--- config.mk ---
export PLATFORM = asap7
export DESIGN_NAME = sequential_signed_divider_4
export DESIGN_NICKNAME = d
export VERILOG_FILES = /design/src/rtl/sequential_signed_divider_4.sv
export SDC_FILE = /design/constraint.sdc
export NUM_CORES = 1
export LEC_CHECK = 0
export BUFFER_PORTS_ARGS = -buffer_cell BUFx4_ASAP7_75t_R
export CORE_ASPECT_RATIO = 0.5
export CORE_MARGIN = 3
export CORE_UTILIZATION = 30
export CORNER = TC
export CTS_CLUSTER_SIZE = 28
export DETAILED_ROUTE_END_ITERATION = 8
export GPL_ROUTABILITY_DRIVEN = 0
export SLEW_MARGIN = 20
export SYNTH_ARGS = -nofsm -noshare
export SYNTH_HDL_FRONTEND = slang
export SYNTH_SLANG_ARGS = --single-unit
--- constraint.sdc ---
# times in ps, capacitances in fF
create_clock -name clk -period 340 [get_ports clk]
set_input_delay 102 -clock clk [delete_from_list [all_inputs] [get_ports clk]]
set_output_delay 102 -clock clk [all_outputs]
set_load 1 [all_outputs]
--- src/rtl/sequential_signed_divider_4.sv ---
// Sequential signed divider: 8-bit dividend / 4-bit divisor -> 4-bit quotient and remainder.
// Restoring division on operand magnitudes, one quotient bit per cycle, signs applied at the end.
// Fixed latency: done pulses 9 edges after start is sampled, for every operand combination.
// Ports:
//   clk, rst_n          clock, asynchronous active-low reset
//   start               request, sampled only while idle
//   dividend, divisor   signed two's-complement operands
//   busy, done          operation in progress / one-cycle result-valid pulse
//   quotient, remainder signed results (truncation toward zero)
//   div_by_zero         last operation had divisor 0
//   overflow            last operation had a true quotient outside [-8,7]
module sequential_signed_divider_4 (
  input  logic       clk,
  input  logic       rst_n,
  input  logic       start,
  input  logic [7:0] dividend,
  input  logic [3:0] divisor,
  output logic       busy,
  output logic       done,
  output logic [3:0] quotient,
  output logic [3:0] remainder,
  output logic       div_by_zero,
  output logic       overflow
);

  localparam int unsigned DD_W  = 8;
  localparam int unsigned DV_W  = 4;
  localparam int unsigned CNT_W = 3;

  typedef enum logic [1:0] {IDLE, CALC, FIX} state_t;

  state_t            r_state;
  state_t            w_state_nxt;
  logic              w_busy_nxt;
  logic              w_done_nxt;

  logic [DD_W-1:0]   r_dvd;      // dividend magnitude, becomes quotient magnitude as bits shift in
  logic [DV_W-1:0]   r_dvs;      // divisor magnitude
  logic [DV_W-1:0]   r_rem;      // partial remainder
  logic              r_sdd;
  logic              r_sdv;
  logic [CNT_W-1:0]  r_cnt;

  logic              r_busy;
  logic              r_done;
  logic [DV_W-1:0]   r_quotient;
  logic [DV_W-1:0]   r_remainder;
  logic              r_div_by_zero;
  logic              r_overflow;

  // Operand magnitudes; the extra bit keeps -128 representable as +128
  logic [DD_W:0]     w_dd_ext;
  logic [DD_W:0]     w_dd_neg;
  logic [DD_W-1:0]   w_dd_mag;
  logic [DV_W:0]     w_dv_ext;
  logic [DV_W:0]     w_dv_neg;
  logic [DV_W-1:0]   w_dv_mag;

  assign w_dd_ext = {dividend[DD_W-1], dividend};
  assign w_dd_neg = (DD_W+1)'(0) - w_dd_ext;
  assign w_dd_mag = dividend[DD_W-1] ? w_dd_neg[DD_W-1:0] : dividend;
  assign w_dv_ext = {divisor[DV_W-1], divisor};
  assign w_dv_neg = (DV_W+1)'(0) - w_dv_ext;
  assign w_dv_mag = divisor[DV_W-1] ? w_dv_neg[DV_W-1:0] : divisor;

  // One restoring step: shift in next dividend bit, subtract divisor if it fits
  logic [DV_W:0]     w_rem_sh;
  logic              w_ge;
  logic [DV_W-1:0]   w_rem_nxt;

  assign w_rem_sh  = {r_rem, r_dvd[DD_W-1]};
  assign w_ge      = (w_rem_sh >= {1'b0, r_dvs});
  assign w_rem_nxt = w_ge ? DV_W'(w_rem_sh - {1'b0, r_dvs}) : w_rem_sh[DV_W-1:0];

  // Sign fix-up and range check on the final magnitudes; -8 is the only legal magnitude-8 result
  logic              w_q_neg;
  logic              w_ovf;
  logic              w_dz;
  logic [DV_W-1:0]   w_q_fix;
  logic [DV_W-1:0]   w_r_fix;

  assign w_q_neg = r_sdd ^ r_sdv;
  assign w_ovf   = w_q_neg ? (r_dvd > DD_W'(8)) : (r_dvd > DD_W'(7));
  assign w_dz    = (r_dvs == DV_W'(0));
  assign w_q_fix = w_q_neg ? DV_W'(DV_W'(0) - r_dvd[DV_W-1:0]) : r_dvd[DV_W-1:0];
  assign w_r_fix = r_sdd ? DV_W'(DV_W'(0) - r_rem) : r_rem;

  // State register
  always_ff @(posedge clk or negedge rst_n) begin
    if (!rst_n) begin
      r_state <= IDLE;
      r_busy  <= 1'b0;
      r_done  <= 1'b0;
    end else begin
      r_state <= w_state_nxt;
      r_busy  <= w_busy_nxt;
      r_done  <= w_done_nxt;
    end
  end

  // Next-state and registered-output decode
  always_comb begin
    w_state_nxt = r_state;
    w_busy_nxt  = 1'b0;
    w_done_nxt  = 1'b0;
    case (r_state)
      IDLE:    if (start) w_state_nxt = CALC;
      CALC:    if (r_cnt == CNT_W'(7)) w_state_nxt = FIX;
      FIX:     w_state_nxt = IDLE;
      default: w_state_nxt = IDLE;
    endcase
    w_busy_nxt = (w_state_nxt != IDLE);
    w_done_nxt = (r_state == FIX);
  end

  // Datapath: latch in IDLE, iterate in CALC, publish results in FIX
  always_ff @(posedge clk or negedge rst_n) begin
    if (!rst_n) begin
      r_dvd         <= '0;
      r_dvs         <= '0;
      r_rem         <= '0;
      r_sdd         <= 1'b0;
      r_sdv         <= 1'b0;
      r_cnt         <= '0;
      r_quotient    <= '0;
      r_remainder   <= '0;
      r_div_by_zero <= 1'b0;
      r_overflow    <= 1'b0;
    end else begin
      case (r_state)
        IDLE: begin
          if (start) begin
            r_dvd <= w_dd_mag;
            r_dvs <= w_dv_mag;
            r_sdd <= dividend[DD_W-1];
            r_sdv <= divisor[DV_W-1];
            r_rem <= '0;
            r_cnt <= '0;
          end
        end
        CALC: begin
          r_rem <= w_rem_nxt;
          r_dvd <= {r_dvd[DD_W-2:0], w_ge};
          r_cnt <= r_cnt + CNT_W'(1);
        end
        FIX: begin
          if (w_dz) begin
            r_quotient    <= '0;
            r_remainder   <= '0;
            r_div_by_zero <= 1'b1;
            r_overflow    <= 1'b0;
          end else if (w_ovf) begin
            r_quotient    <= '0;
            r_remainder   <= '0;
            r_div_by_zero <= 1'b0;
            r_overflow    <= 1'b1;
          end else begin
            r_quotient    <= w_q_fix;
            r_remainder   <= w_r_fix;
            r_div_by_zero <= 1'b0;
            r_overflow    <= 1'b0;
          end
        end
        default: ;
      endcase
    end
  end

  assign busy        = r_busy;
  assign done        = r_done;
  assign quotient    = r_quotient;
  assign remainder   = r_remainder;
  assign div_by_zero = r_div_by_zero;
  assign overflow    = r_overflow;

endmodule

==> metrics.json, run 1 <==
{
  "sta": {
    "timing.final.crit_period_ps": 294,
    "slew_headroom": 0.582,
    "worstMarginPinSlew_ps": 134,
    "final_max_slew_viol_count": 0,
    "max_freq_mhz": 3400,
    "setup_repair_after_global_routing_missed_its_margin": "no",
    "fin_setup_tns_ps": 0,
    "setup_ws_ps": 45.6,
    "fin_hold_viols": 0,
    "worst_clock_skew_ps": 2.86,
    "period_share": 0.866,
    "setup_violations": 0
  },
  "route": {
    "routed_wirelength_um": 580,
    "via_cell_ratio": 6.37,
    "drt_iter0_drc": 56,
    "number_of_drc_violations_after_detailed_routing": 0,
    "route.antenna.remaining_nets": 0,
    "post_drt_wl_per_cell_um": 1.84,
    "drt-pass1-iter-count": 4,
    "dr_total_vias": 2007
  },
  "placement": {
    "detailed_place.area_um2": 35.0,
    "dp_cells": 307,
    "hpwl_um": 471,
    "dp_worst_setup_slack_ps": 43.0,
    "io_buffers": 26
  },
  "worst_setup_path": {
    "cp_data_required_time_ps": 391,
    "criticalPathCategory": "reg -> reg",
    "endpoint_kind": "register",
    "type_of_element_launching_the_critical_path": "register",
    "critical_path_peak_fanout": 7,
    "worst_ep_arrival_time_ps": 345
  },
  "clock_network": {
    "clock_tree.root_cell": "BUFx4",
    "cts.sinks": 35,
    "cts-resized-gates": 0,
    "cts_buf_count": 5,
    "cts_hold_buffers": 0,
    "cts_buffer_depth": 2,
    "cts.htree.levels": 2,
    "cts_setup_buffers": 0,
    "clkTransAtPathRegs_ps": 21,
    "cts_tree": "done",
    "worstSkewPairLatency_ps": 55
  },
  "yosys": {
    "yosys.area.top_type_share": 0.446,
    "synth_sequential_area_ratio": 0.446,
    "synthDominantAreaCellType": "DFFASRHQNx1",
    "synthTopCellsByCount": "DFFASRHQNx1 (35), INVx1 (26), AO21x1 (17)",
    "postSynthRegisterBits": 35,
    "synth_area_per_cell_um2": 0.148,
    "syn_area_um2": 29.7,
    "synth_ff_type": "DFFASRHQNx1",
    "yosys.cell_types.count": 32,
    "synth_most_common_cell": "DFFASRHQNx1",
    "synth.yosys.warnings": 1,
    "ys_top_cells_by_area": "DFFASRHQNx1 (45%), OAI22x1 (7.4%), XNOR2x2 (6.5%)",
    "syn_inst": 201,
    "async_flop_share": 1.00
  },
  "cells_and_area": {
    "design.final.nets": 280,
    "finalNonFillerCells": 315,
    "drive_above_1_share": 0.317,
    "diodes": 0,
    "layout_area_growth_over_synthesis_pct": 20.5,
    "final_util": 0.378,
    "final_area_um2": 35.8
  },
  "global_routing": {
    "grt_max_degree": 36,
    "grt_util_all_layers": 0.0276,
    "global_route.overflow_total": 0,
    "first_pass_grt_wire_length_um": 931,
    "vias_in_the_first_global_route": 1877
  },
  "pwr": {
    "reported_leakage_power_uw": 0.0239,
    "powerDensity_nw_per_um2": 20100,
    "peakVddDrop_mv": 3.95
  },
  "floorplanning": {
    "io-pin-count": 27,
    "floorplan.die.height_um": 13.0,
    "die_width_um": 20.1,
    "area_of_the_die_um2": 262,
    "initial_core_util": 0.314,
    "std_cell_rows": 25,
    "core_area_um2": 94.8
  },
  "min_path": {
    "worst_hold_path_type": "in -> async"
  },
  "status": {
    "outcome": "completed"
  },
  "run": {
    "max_cap_violations": 0
  }
}
worst max-delay path, stage by stage, from the launching register on:
cell,delay (ps)
DFFASRHQNx1,72
INVx1,22
AO22x1,36
AO33x2,41
OR3x1,52
OR3x1,37
AO32x1,29
cell type report:
type,instances,area [um2]
clock inverters,1,0.102
clock buffers,7,0.758
repair buffers,33,3.27
well taps,50,1.46
flip-flops and latches,35,13.3
fillers,472,58.9
tie cells,35,1.53
multi-input cells,125,14.1
inverters,29,1.31
worst paths after layout:
kind | from | depth (start not counted) | slack [ps] | endpoint
worst max-delay path | r_dvs[0] | 6 | 46 | r_rem[2]
worst min-delay path | rst_n | 1 | 56 | r_dvs[1]
worst max register to register | r_dvs[0] | 6 | 46 | r_rem[2]
worst min register to register | quotient[2] | 1 | 57 | quotient[2]
max in group asynchronous | rst_n | 1 | 255 | done
min in group clk | quotient[2] | 1 | 57 | quotient[2]
state kept, by name (all words and copies together) (netlist names):
signal and count:
r_rem 4, r_cnt 3, r_sdd 1, div_by_zero 1
r_dvd 8, quotient 4, busy 1, r_dvs 4
r_sdv 1, overflow 1, remainder 4, done 1
r_state 2
cell usage in the layout, fill, tap and decap left out, types with 5 or more instances in the layout:
cell type	count
AND3x1	5
AO21x1	17
BUFx3	7
BUFx4	31
DFFASRHQNx1	35
INVx1	26
NAND2x1	12
NOR2x1	7
OA21x2	8
OAI21x1	7
OAI22x1	15
OR2x2	6
OR3x1	7
TIEHIx1	35
XNOR2x2	12
power by group:
group | total [uW] | internal [uW] | switching, uW | leakage [uW]
combinational | 395 | 213 | 182 | 0.0171
sequential | 242 | 183 | 58.9 | 0.00577
clock | 83.1 | 41.1 | 42.0 | 0.00103
per-stage QoR:
| step | total power, uW | hold WS, ps |
|---|---|---|
| after detailed placement | 643 | 57.7 |
| after global placement | 638 | 56.9 |
| final | 721 | 55.8 |
| after CTS | 724 | 57.0 |
| after global routing | 751 | 57.0 |
| after floorplan | 585 | 55.0 |
metal layers:
layer,wire length [um],vias to the layer above,track usage
M6,0,0,0
M3,277,85,0.0546
M1,-,771,-
M7,0,-,0
M2,225,1126,0.0566
M5,28,0,0.0112
M4,49,25,0.0117
logic make-up after synthesis:
logic type / after synthesis / share of synthesized area
AO/OA/AOI/OAI: 60 / 0.235
AND/OR/NAND/NOR: 48 / 0.148
buffers and inverters: 40 / 0.0765
flip-flops: 35 / 0.446
XOR/XNOR: 16 / 0.0863
adder cells (fa/ha/maj): 1 / 0.00687
other: 1 / 0.00147
(Power assumes the default switching activity.)
==> run 2, diff against run 1 <==
--- a/config.mk
+++ b/config.mk
@@ -5,14 +5,15 @@
 export SDC_FILE = /design/constraint.sdc
 export NUM_CORES = 1
 export LEC_CHECK = 0
-export BUFFER_PORTS_ARGS = -buffer_cell BUFx4_ASAP7_75t_R
 export CORE_ASPECT_RATIO = 0.5
-export CORE_MARGIN = 3
+export CORE_MARGIN = 1
 export CORE_UTILIZATION = 30
 export CORNER = TC
 export CTS_CLUSTER_SIZE = 28
 export DETAILED_ROUTE_END_ITERATION = 8
+export DONT_BUFFER_PORTS = 1
 export GPL_ROUTABILITY_DRIVEN = 0
+export REMOVE_ABC_BUFFERS = 1
 export SLEW_MARGIN = 20
 export SYNTH_ARGS = -nofsm -noshare
 export SYNTH_HDL_FRONTEND = slang
==> run 2 against run 1 <==
  * Combinational power fell by 9.1%
  * Clock skew rose by 0.27 ps
  * Highest routed layer unchanged
  * Sequential share of layout area rose by 3.1 points
  * Die area fell by 44%
  * Critical path type unchanged
  * Maximum frequency fell by 0.83%
  * Largest cell class unchanged
  * Global-route usage rose by 1.9 points
  * Critical path depth fell by 1
  * Utilization fell by 2.9 points
  * Largest power group unchanged
==> metrics.json, run 2 (synthesis gave the netlist of run 1 again) <==
{
  "route": {
    "drt-pass1-iter-count": 4,
    "routed-wl-m3_um": 240,
    "dr_total_vias": 1938,
    "number_of_drc_violations_after_detailed_routing": 0,
    "drt_iter0_drc": 62,
    "routed_wirelength_um": 526,
    "via_cell_ratio": 6.75,
    "post_drt_wl_per_cell_um": 1.83,
    "route.antenna.remaining_nets": 0,
    "m4WireLength_um": 42,
    "wirelength_m2_um": 212
  },
  "placement": {
    "hpwl_um": 399,
    "dp_cells": 279,
    "io_buffers": 0,
    "detailed_place.area_um2": 32.1,
    "dp_worst_setup_slack_ps": 45.5
  },
  "pwr": {
    "powerDensity_nw_per_um2": 21000,
    "peakVddDrop_mv": 4.30,
    "reported_leakage_power_uw": 0.0197
  },
  "clock_network": {
    "cts-resized-gates": 0,
    "worstSkewPairLatency_ps": 55,
    "cts_tree": "done",
    "cts_buf_count": 5,
    "cts_buffer_depth": 2,
    "clock_tree.root_cell": "BUFx4",
    "cts.htree.levels": 2,
    "cts.sinks": 35,
    "cts_setup_buffers": 0,
    "clkTransAtPathRegs_ps": 22,
    "cts_hold_buffers": 0
  },
  "cells_and_area": {
    "layout_area_growth_over_synthesis_pct": 11.3,
    "layout.filler_cells": 449,
    "drive_above_1_share": 0.236,
    "registers.top_by_ff_count": "r_dvd",
    "design.final.nets": 252,
    "largest_register_ff_count": 8,
    "final_area_um2": 33.1,
    "diodes": 0,
    "finalNonFillerCells": 287,
    "leading_cell_types_in_the_layout_fill_and_taps_excluded": "DFFASRHQNx1 (35), TIEHIx1 (35), INVx1 (26)"
  },
  "worst_setup_path": {
    "critPathCapture": "r_rem[2]",
    "critical-path-top-cell-by-count": "OR3x1",
    "critical_path_peak_fanout": 8,
    "max_stage_delay_ps": 88,
    "cp_data_required_time_ps": 392,
    "critical_path_origin": "r_rem[1]",
    "r2r_start": "r_rem[1]",
    "endpoint_kind": "register",
    "type_of_element_launching_the_critical_path": "register",
    "worstReg2RegEnd": "r_rem[2]",
    "r2r_setup_slack_ps": 43,
    "worst_ep_arrival_time_ps": 348,
    "criticalPathCategory": "reg -> reg",
    "crit_path_max_delay_cell_type": "DFFASRHQNx1",
    "worst_r2r_path_depth": 5,
    "path_cells": "OA211x2, AO33x2, OR3x1, OR3x1, AO32x1"
  },
  "sta": {
    "max_freq_mhz": 3370,
    "slew_headroom": 0.587,
    "period_share": 0.873,
    "worstMarginPinSlew_ps": 132,
    "finalHoldWorstSlack_ps": 20.9,
    "timing.final.crit_period_ps": 297,
    "final_max_slew_viol_count": 0,
    "worst_clock_skew_ps": 3.13,
    "setup_repair_after_global_routing_missed_its_margin": "no",
    "fin_setup_tns_ps": 0,
    "setup_violations": 0,
    "setup_ws_ps": 43.1,
    "fin_hold_viols": 0
  },
  "global_routing": {
    "grt_max_degree": 36,
    "global_route.overflow_total": 0,
    "first_pass_grt_wire_length_um": 855,
    "grt_util_all_layers": 0.0465,
    "vias_in_the_first_global_route": 1823
  },
  "floorplanning": {
    "core_area_um2": 94.8,
    "io-pin-count": 27,
    "floorplan.die.height_um": 9.04,
    "initial_core_util": 0.314,
    "std_cell_rows": 25,
    "area_of_the_die_um2": 145,
    "die_width_um": 16.1
  },
  "status": {
    "outcome": "completed"
  },
  "run": {
    "max_cap_violations": 0
  },
  "min_path": {
    "worst_hold_path_type": "in -> async"
  }
}
run 2: cell types whose count changed in the layout (fill, tap and decap cells not counted), sizes merged:
cell and delta:
BUF -27, INV -1
run 2: area by class of cell:
cell class	instances	area [um2]	area share
clock buffers	8	0.933	0.0282
flip-flops and latches	35	13.3	0.401
multi-input cells	125	14.1	0.428
repair buffers	5	0.437	0.0132
tie cells	35	1.53	0.0463
well taps	50	1.46	0.0441
inverters	29	1.31	0.0397
run 2: routing by layer:
| metal | GRT usage | vias to the layer above | share of wire |
|---|---|---|---|
| M6 | 0 | 0 | 0 |
| M2 | 0.102 | 1085 | 0.40 |
| M1 | - | 715 | - |
| M3 | 0.0867 | 110 | 0.46 |
| M5 | 0.0232 | 0 | 0.057 |
| M4 | 0.0164 | 28 | 0.080 |
| M7 | 0 | - | 0 |
run 2: report_power, final:
group	switching, uW	internal, uW	total [uW]	leakage [uW]
Combinational	170	190	359	0.0127
Clock	40.2	49.0	89.2	0.00114
Sequential	62.3	183	246	0.00577
run 2: critical path, delay by kind of cell, from the launching register on:
| family | cells | cell delay, ps |
|---|---|---|
| DFF | 1 | 88 |
| AOI/OAI and AO/OA | 3 | 117 |
| and+or+nand+nor | 2 | 88 |
run 2: how the worst min path moves through the flow:
stage                       from            to  slack (ps)  depth (start not counted)
global route               rst_n    r_state[1]          18                          0
detailed placement   quotient[2]   quotient[2]          57                          1
finish                     rst_n      r_cnt[2]          21                          0
global placement    remainder[1]  remainder[1]          57                          1
CTS                        rst_n    r_state[0]          20                          0
floorplan            quotient[1]   quotient[1]          55                          1
run 2: metrics by stage:
step	util	total power (uW)
3_5_place_dp	0.339	609
6_report	0.349	694
2_1_floorplan	-	561
4_1_cts	0.349	697
3_3_place_gp	0.339	603
5_1_grt	0.349	722
==> run 3, diff against run 2 <==
--- a/config.mk
+++ b/config.mk
@@ -14,6 +14,7 @@
 export DONT_BUFFER_PORTS = 1
 export GPL_ROUTABILITY_DRIVEN = 0
 export REMOVE_ABC_BUFFERS = 1
+export SETUP_SLACK_MARGIN = 50.0
 export SLEW_MARGIN = 20
 export SYNTH_ARGS = -nofsm -noshare
 export SYNTH_HDL_FRONTEND = slang
==> run 3 against run 2 <==
  * Cell count rose by 1.4%
  * Clock skew fell by 0.089 ps
  * Sequential cell count unchanged
  * Critical endpoint is now r_rem[0]
  * Non-clock buffer count rose by 4
  * Highest routed layer unchanged
  * Global-route usage about the same
  * Sequential share of layout area is 0.45 points lower
  * Sequential power fell by 2%
  * Clock power fell by 0.4%
  * Largest power group unchanged
  * Largest cell class unchanged
==> metrics.json, run 3 (synthesis gave the netlist of run 1 again) <==
{
  "status": {
    "outcome": "completed"
  },
  "clock_network": {
    "cts_buffer_depth": 2,
    "cts_tree": "done",
    "cts.htree.levels": 2,
    "clock_tree.root_cell": "BUFx4",
    "worstSkewPairLatency_ps": 55,
    "cts.sinks": 35,
    "cts_buf_count": 5,
    "clkTransAtPathRegs_ps": 21
  },
  "floorplanning": {
    "area_of_the_die_um2": 145,
    "die_width_um": 16.1,
    "io-pin-count": 27,
    "std_cell_rows": 25,
    "floorplan.die.height_um": 9.04,
    "core_area_um2": 94.8,
    "initial_core_util": 0.314
  },
  "route": {
    "number_of_drc_violations_after_detailed_routing": 0,
    "via_cell_ratio": 6.66,
    "routed_wirelength_um": 527,
    "route.antenna.remaining_nets": 0,
    "drt_iter0_drc": 59,
    "post_drt_wl_per_cell_um": 1.81,
    "dr_total_vias": 1939,
    "drt-pass1-iter-count": 4
  },
  "sta": {
    "setup_violations": 0,
    "worst_clock_skew_ps": 3.04,
    "timing.final.crit_period_ps": 281,
    "period_share": 0.826,
    "slew_headroom": 0.588,
    "fin_hold_viols": 0,
    "final_max_slew_viol_count": 0,
    "worstMarginPinSlew_ps": 132,
    "fin_setup_tns_ps": 0,
    "setup_repair_after_global_routing_missed_its_margin": "no",
    "finalHoldWorstSlack_ps": 21.0,
    "max_freq_mhz": 3560
  },
  "placement": {
    "hpwl_um": 399,
    "dp_cells": 279,
    "io_buffers": 0
  },
  "cells_and_area": {
    "largest_register_ff_count": 8,
    "design.final.nets": 256,
    "finalNonFillerCells": 291,
    "registers.top_by_ff_count": "r_dvd",
    "final_util": 0.353,
    "diodes": 0,
    "drive_above_1_share": 0.257,
    "layout.filler_cells": 451,
    "leading_cell_types_in_the_layout_fill_and_taps_excluded": "DFFASRHQNx1 (35), TIEHIx1 (35), INVx1 (25)",
    "layout_area_growth_over_synthesis_pct": 12.6
  },
  "worst_setup_path": {
    "worst_ep_arrival_time_ps": 331,
    "cp_data_required_time_ps": 390,
    "critical_path_peak_fanout": 7,
    "type_of_element_launching_the_critical_path": "register",
    "endpoint_kind": "register",
    "criticalPathCategory": "reg -> reg"
  },
  "pwr": {
    "power_uw": 706,
    "peakVddDrop_mv": 4.34,
    "reported_leakage_power_uw": 0.0201,
    "powerDensity_nw_per_um2": 21100
  },
  "global_routing": {
    "grt_util_all_layers": 0.0469,
    "global_route.overflow_total": 0,
    "vias_in_the_first_global_route": 1844,
    "grt_max_degree": 36,
    "first_pass_grt_wire_length_um": 864
  },
  "run": {
    "max_cap_violations": 0
  },
  "min_path": {
    "worst_hold_path_type": "in -> async"
  }
}
-- run 3: what timing repair did --
action,in CTS,in global routing
pin swaps,0,1
setup endpoints to repair,3,3
hold buffers,0,0
cloned,0,0
hold endpoints to repair,0,0
resized for setup,1,1
setup buffers,4,0
-- run 3: stage by stage --
step | worst slack, ps | area [um2]
floorplan | 50.0 | 30.3
global placement | 50.3 | 32.1
detailed placement | 45.5 | 32.1
CTS | 54.7 | 33.4
global route | 51.3 | 33.5
finish | 59.2 | 33.5
-- run 3: cell type report --
cell class	count	area, um2	area share
flip-flops and latches	35	13.3	0.397
well taps	50	1.46	0.0436
inverters	29	1.33	0.0397
repair buffers	9	0.787	0.0235
clock buffers	8	0.933	0.0279
tie cells	35	1.53	0.0458
multi-input cells	125	14.2	0.423
-- run 3: worst paths after layout --
check                      cells past startpoint          end  slack [ps]        start
max                                            5     r_rem[0]          59     r_rem[2]
max reg2reg                                    5     r_rem[0]          59     r_rem[2]
min                                            0     r_dvd[4]          21        rst_n
min reg2reg                                    1  quotient[1]          56  quotient[1]
min in group clk                               1        r_sdv          51   divisor[3]
max in group asynchronous                      0     overflow         304        rst_n
-- run 3: report_power, final --
part	total, uW	leakage, uW	internal, uW	switching [uW]
logic	377	0.0132	199	178
clock network	88.8	0.00114	49.0	39.8
registers	240	0.00577	183	56.5
total	706	0.0201	431	274
-- run 3: worst max-delay path: stages (launching register included) --
cell and delay, ps:
DFFASRHQNx1 79, OA211x2 49, AO33x2 41, OR3x2 46, OR3x1 32, AO32x1 29
-- run 3: routing by layer --
layer	track usage	routed length, um	up-vias
M1	-	-	723
M2	0.103	215	1088
M3	0.0887	244	101
M4	0.0166	39	27
M5	0.0217	28	0
M7	0	0	-
M6	0	0	0
